**src/rtl/pkt_if.sv**
```systemverilog
// Packet handshake bundle between a traffic source and the network input.
// The source drives valid/dest/data and the network answers with ready.
interface pkt_if #(
  parameter int N_PORTS = 8
);
  localparam int DEST_W = $clog2(N_PORTS);

  logic              valid;
  logic [DEST_W-1:0] dest;
  logic [31:0]       data;
  logic              ready;

  modport master (output valid, output dest, output data, input ready);
  modport slave  (input valid, input dest, input data, output ready);
endinterface

```
**src/rtl/packet_source.sv**
```systemverilog
// Per-port traffic generator: Bernoulli injection against an LFSR, pseudo-random
// destination, timestamped entries queued in a source FIFO drained under valid/ready.
module packet_source #(
  parameter int          PORT_NO      = 0,
  parameter int          N_PORTS      = 8,
  parameter int          FIFO_DEPTH   = 16,
  parameter logic [15:0] SEED         = 16'hACE1,
  parameter bit          EXCLUDE_SELF = 1'b1
) (
  input  logic                          clk,
  input  logic                          rst,
  input  logic                          enable,
  input  logic [15:0]                   rate,
  input  logic [15:0]                   timestamp,
  pkt_if.master                         pkt_tx,
  output logic [15:0]                   pkt_count,
  output logic [15:0]                   drop_count,
  output logic [$clog2(FIFO_DEPTH):0]   fifo_level
);
  localparam int DEST_W  = $clog2(N_PORTS);
  localparam int AW      = $clog2(FIFO_DEPTH);
  localparam int ENTRY_W = DEST_W + 32;
  localparam logic [8:0] NP = 9'(N_PORTS);
  localparam logic [8:0] PN = 9'(PORT_NO);

  logic [15:0]        lfsr;
  logic [15:0]        seq;
  logic [AW:0]        wr_ptr;
  logic [AW:0]        rd_ptr;
  logic [ENTRY_W-1:0] mem [FIFO_DEPTH];

  logic               full;
  logic               empty;
  logic               gen;
  logic               push;
  logic               pop;
  logic               drop;
  logic [8:0]         d_mod;
  logic [8:0]         d_sel;
  logic [DEST_W-1:0]  gen_dest;

  // Destination from the upper LFSR byte; self-addressing bumps to the next port.
  assign d_mod = {1'b0, lfsr[15:8]} % NP;

  always_comb begin
    d_sel = d_mod;
    if (EXCLUDE_SELF && (d_mod == PN)) begin
      d_sel = (d_mod + 9'd1) % NP;
    end
  end

  assign gen_dest = d_sel[DEST_W-1:0];

  assign empty = (wr_ptr == rd_ptr);
  assign full  = (wr_ptr[AW] != rd_ptr[AW]) && (wr_ptr[AW-1:0] == rd_ptr[AW-1:0]);

  assign gen  = enable && (lfsr <= rate);
  assign pop  = !empty && pkt_tx.ready;
  // A pop frees the slot this same edge, so a full queue can still accept.
  assign push = gen && (!full || pop);
  assign drop = gen && full && !pop;

  always_ff @(posedge clk) begin
    if (rst) begin
      lfsr       <= SEED;
      seq        <= 16'd0;
      wr_ptr     <= '0;
      rd_ptr     <= '0;
      pkt_count  <= 16'd0;
      drop_count <= 16'd0;
    end else begin
      lfsr <= {lfsr[14:0], lfsr[15] ^ lfsr[13] ^ lfsr[12] ^ lfsr[10]};
      if (push) begin
        wr_ptr <= wr_ptr + 1'b1;
        seq    <= seq + 16'd1;
      end
      if (pop) begin
        rd_ptr    <= rd_ptr + 1'b1;
        pkt_count <= pkt_count + 16'd1;
      end
      if (drop && (drop_count != 16'hFFFF)) begin
        drop_count <= drop_count + 16'd1;
      end
    end
  end

  always_ff @(posedge clk) begin
    if (!rst && push) begin
      mem[wr_ptr[AW-1:0]] <= {gen_dest, seq, timestamp};
    end
  end

  // Head read straight from storage: no bypass, so a push into an empty queue shows next cycle.
  assign pkt_tx.valid             = !empty;
  assign {pkt_tx.dest, pkt_tx.data} = mem[rd_ptr[AW-1:0]];
  assign fifo_level               = wr_ptr - rd_ptr;

endmodule
```
**src/flat_wrapper.sv**
```systemverilog
// flat-port wrapper written by rule: the top's interface ports become plain ports
module packet_source_flat 
#(
  parameter int          PORT_NO      = 0,
  parameter int          N_PORTS      = 8,
  parameter int          FIFO_DEPTH   = 16,
  parameter logic [15:0] SEED         = 16'hACE1,
  parameter bit          EXCLUDE_SELF = 1'b1
)
  (clk, rst, enable, rate, timestamp, pkt_count, drop_count, fifo_level, pkt_tx_valid, pkt_tx_dest, pkt_tx_data, pkt_tx_ready);
  pkt_if #(.N_PORTS(N_PORTS)) pkt_tx_i ();
  input  logic clk;
  input  logic rst;
  input  logic enable;
  input  logic [15:0] rate;
  input  logic [15:0] timestamp;
  output logic [15:0] pkt_count;
  output logic [15:0] drop_count;
  output logic [$clog2(FIFO_DEPTH):0] fifo_level;
  output wire logic [$bits(pkt_tx_i.valid)-1:0] pkt_tx_valid;
  output wire logic [$bits(pkt_tx_i.dest)-1:0] pkt_tx_dest;
  output wire logic [$bits(pkt_tx_i.data)-1:0] pkt_tx_data;
  input wire logic [$bits(pkt_tx_i.ready)-1:0] pkt_tx_ready;
  assign pkt_tx_valid = pkt_tx_i.valid;
  assign pkt_tx_dest = pkt_tx_i.dest;
  assign pkt_tx_data = pkt_tx_i.data;
  assign pkt_tx_i.ready = pkt_tx_ready;
  packet_source #(.PORT_NO(PORT_NO), .N_PORTS(N_PORTS), .FIFO_DEPTH(FIFO_DEPTH), .SEED(SEED), .EXCLUDE_SELF(EXCLUDE_SELF)) u_core (.clk(clk), .rst(rst), .enable(enable), .rate(rate), .timestamp(timestamp), .pkt_tx(pkt_tx_i), .pkt_count(pkt_count), .drop_count(drop_count), .fifo_level(fifo_level));
endmodule
```
**config.mk**
```make
export PLATFORM = ihp-sg13g2
export DESIGN_NAME = packet_source_flat
export DESIGN_NICKNAME = d
export VERILOG_FILES = /design/src/rtl/pkt_if.sv /design/src/rtl/packet_source.sv /design/src/flat_wrapper.sv
export SDC_FILE = /design/constraint.sdc
export NUM_CORES = 1
export LEC_CHECK = 0
export ABC_AREA = 1
export BUFFER_PORTS_ARGS = -buffer_cell sg13g2_buf_2
export CELL_PAD_IN_SITES_DETAIL_PLACEMENT = 1
export CELL_PAD_IN_SITES_GLOBAL_PLACEMENT = 1
export CORE_ASPECT_RATIO = 1.2
export CORE_MARGIN = 17
export CORE_UTILIZATION = 44
export CTS_BUF_LIST = sg13g2_buf_8
export DETAILED_ROUTE_END_ITERATION = 16
export GPL_ROUTABILITY_DRIVEN = 0
export PLACE_DENSITY_LB_ADDON = 0.12
export SYNTH_ARGS = -nofsm -noshare
export SYNTH_HDL_FRONTEND = slang
export SYNTH_SLANG_ARGS = --single-unit
```
**constraint.sdc**
```tcl
create_clock -name clk -period 2.1 [get_ports clk]
set_input_delay 0.21 -clock clk [delete_from_list [all_inputs] [get_ports clk]]
set_output_delay 0.21 -clock clk [all_outputs]
set_load 0.03 [all_outputs]
```
==> reports/qor.txt <==
status -> finished, violations left
failing checks -> max-fanout violations
RSZ-0062 raised after global routing -> yes
Synth Flop Type -> dfrbpq_1
gr ovfl total -> 0
# fillers -> 9851
HPWL Detailed -> 120000 um
final instance area -> 74700 um2
Worst Max-Slew Pin Slew -> 0.539 ns
final WL -> 161000 um
Worst R2R End -> u_core.mem[14][5]
Slew Viols, Final -> 0
Routed wire per std cell -> 29.8 um
f_max -> 0.497 GHz
number of global-route vias before repair -> 32000
wire length on Metal4 -> 3240 um
post-route minimum period -> 2.01 ns
Worst R2R Setup Slack -> 0.09 ns
global-route usage over all layers -> 12.2%
Die W -> 376 um
Post-Synthesis Cells -> 4279
Remaining DRCs -> 0
clk sinks -> 638
Final #Nets -> 5440
Clock H-tree levels -> 4
FF+latch count, synth -> 638
synthesized cell area -> 61900 um2
via-per-instance ratio -> 5.65
Metal2 Wirelength -> 86100 um
Seq/Total Area, Yosys -> 50.5%
Cell variety after synth -> 29
initial antenna violation count -> 0
core footprint -> 140000 um2
maximum root-to-sink buffer count -> 3
Antenna Nets Post-Route -> 0
synth warn -> 1
Hold Path Stages -> 3
critical path endpoint category -> flop
PD cells -> 348 nW/um2
Max VDD drop -> 8970 uV
Reg2Reg Launch Point -> u_core.lfsr[15]
Critical Path RT -> 2.36 ns
number of port buffers -> 108
Largest delay share family, worst path -> simple AND/OR/NAND/NOR gates
Slew HR -> 78.5%
post-placement cell area -> 69400 um2
Final setup viols -> 0
Cell Chain, Critical Path -> nand2b_2 -> nand2_2 -> nor3_2 -> nand2_2 -> nor2_2 -> nand3b_1 -> nand2_2 -> nand3_1 -> buf_2 -> buf_1 -> nor3_2 -> buf_8 -> nand2_2 -> buf_8 -> buf_16 -> nand2_1 -> nand2_1
pins over their fanout limit -> 1
Syn Area/Cell -> 14.5 um2
Max Cap Viol -> 0
Hold Slack -> 0.0794 ns
starting density of the core -> 44.4%
CTS tree -> built
root buf cell -> buf_8
commonest cells in the netlist -> nand2_1, nand3_1, dfrbpq_1, inv_1, buf_1
vias post-DR -> 30500
Placed Cells -> 5258
share of cells above drive strength 1 -> 14.0%
worst skew pair latency -> 0.39 ns
Worst path slowest cell -> dfrbpq_2
CP bufs+invs -> 5
Chip Height -> 445 um
Worst-path clk slew -> 0.03 ns
WL Metal3 -> 71600 um
Final Hold Vio Count -> 0
area grow syn2layout -> 20.5%
Rows -> 108
Yosys top cell area share -> 50.5%
Taps Inserted -> 0
# diodes -> 0
top cells by area, synth -> dfrbpq_1, nand2_1, nand3_1
DRT Pass-1 Iters -> 5
Hold Path Sink -> u_core.mem[14][7]
Period Utilization, post-route -> 95.9%
data arrival time of the critical path -> 2.27 ns
CP max stage delay -> 0.20 ns
cell taking the most area after synthesis -> dfrbpq_1
I/O pin cnt -> 109
largest net degree at the start of global routing -> 17
Final Skew -> 0.0111 ns
CP Class -> flop to flop
die area -> 168000 um2
cell mode on critical path -> nand2_2
Non-Filler Instances -> 5403
Hold Path Origin -> timestamp[7]
Startpoint Class -> flop
most frequent cell after synthesis -> nand2_1
Starting DRT DRC Count -> 1584
CTS Buf Count -> 97
reg2reg path depth -> 17
Critical Path Fanout Max -> 8
Hold Path Class -> primary input to flop
cell leakage power -> 3.89 uW
first-pass GRT wire length -> 238000 um
Util after Layout -> 53.5%
==> through the flow <==
stage	worst slack, ns	TNS, ns	power (uW)
detailed placement	0.00941	0	19500
global placement	0.0546	0	19400
floorplan	0.432	0	18600
CTS	0.00444	0	25900
global route	-0.0947	-5.49	26800
finish	0.0870	0	26000
==> layout make-up <==
cell class | instances | area (um2) | share of cell area [%]
flip-flops and latches | 638 | 31300 | 41.9
multi-input cells | 2971 | 25200 | 33.8
repair buffers | 798 | 9820 | 13.1
tie cells | 638 | 4630 | 6.20
clock buffers | 97 | 2290 | 3.06
inverters | 260 | 1430 | 1.92
clock inverters | 1 | 7.26 | 0.00972
==> worst max path at each step <==
stage | slack, ns | end | startpoint | cells after the start
2_1_floorplan | 0.43 | u_core.drop_count[9] | u_core.drop_count[0] | 16
6_report | 0.09 | u_core.mem[14][5] | u_core.lfsr[15] | 17
4_1_cts | 0.004 | pkt_tx_data[11] | flop | 10
3_3_place_gp | 0.05 | u_core.mem[7][11] | rate[15] | 16
3_5_place_dp | 0.009 | u_core.mem[14][18] | rate[15] | 16
5_1_grt | -0.09 | u_core.mem[14][11] | u_core.lfsr[13] | 17
==> registers in the layout, summed over array words and instances (netlist names), named ones only <==
register and cells:
u_core.mem 560, u_core.drop_count 16, u_core.lfsr 16, u_core.pkt_count 16, u_core.seq 16, u_core.rd_ptr 5
u_core.wr_ptr 5
==> cells by family after synthesis <==
group                  Yosys count  share of synthesized area (%)
AND/OR/NAND/NOR               2499                           32.6
flip-flops                     638                           50.5
XOR/XNOR                        23                          0.539
other                            1                         0.0117
AO/OA/AOI/OAI                  449                           6.63
buffers and inverters          669                           9.72
==> what timing repair did <==
action	in CTS	in global routing
setup buffers	0	34
hold buffers	12	3
endpoints found under the setup margin	31	573
hold endpoints to repair	27	5
gates resized for setup	37	383
pin swaps	1	37
==> worst register-to-register path, stage by stage, from the launching register on <==
cell	delay [ns]
dfrbpq_2	0.20
nand2b_2	0.10
nand2_2	0.05
nor3_2	0.12
nand2_2	0.07
nor2_2	0.07
nand3b_1	0.11
nand2_2	0.09
nand3_1	0.14
buf_2	0.14
buf_1	0.09
nor3_2	0.15
buf_8	0.14
nand2_2	0.11
buf_8	0.14
buf_16	0.09
nand2_1	0.04
nand2_1	0.04
==> placed cells by master (no fill, tap or decap), types with 2 or more instances in the layout <==
cell type      count
inv_2              2
tiehi            638
dfrbpq_2           3
inv_1            256
xnor2_1            8
buf_16            34
nor2b_1           22
a21oi_1          223
nor2_1            81
a22oi_1           20
buf_8            191
dfrbpq_1         635
nand2b_1          59
o21ai_1          206
nand2_2          173
nor3_2            11
nand2_1         1217
xor2_1            15
nand3b_1           3
inv_4              3
nand3_1          835
dlygate4sd3_1     15
nor2_2            15
nand4_1            4
buf_4             87
buf_2            235
buf_1            333
and2_1            28
nor3_1            48
==> power by group <==
group / total (uW) / internal, uW / switching [uW]
clock: 6560 / 3410 / 3150
combinational: 2290 / 801 / 1490
sequential: 17100 / 17000 / 161
==> per-layer routing <==
metal,vias to the layer above,track usage (%),part of all wire [%]
Metal1,15900,-,-
Metal2,14100,29.5,53
Metal3,429,20.0,44
Metal4,2,0.222,2.0
Metal5,-,0,0.012
No activity file was read; power rests on OpenSTA's default activity.
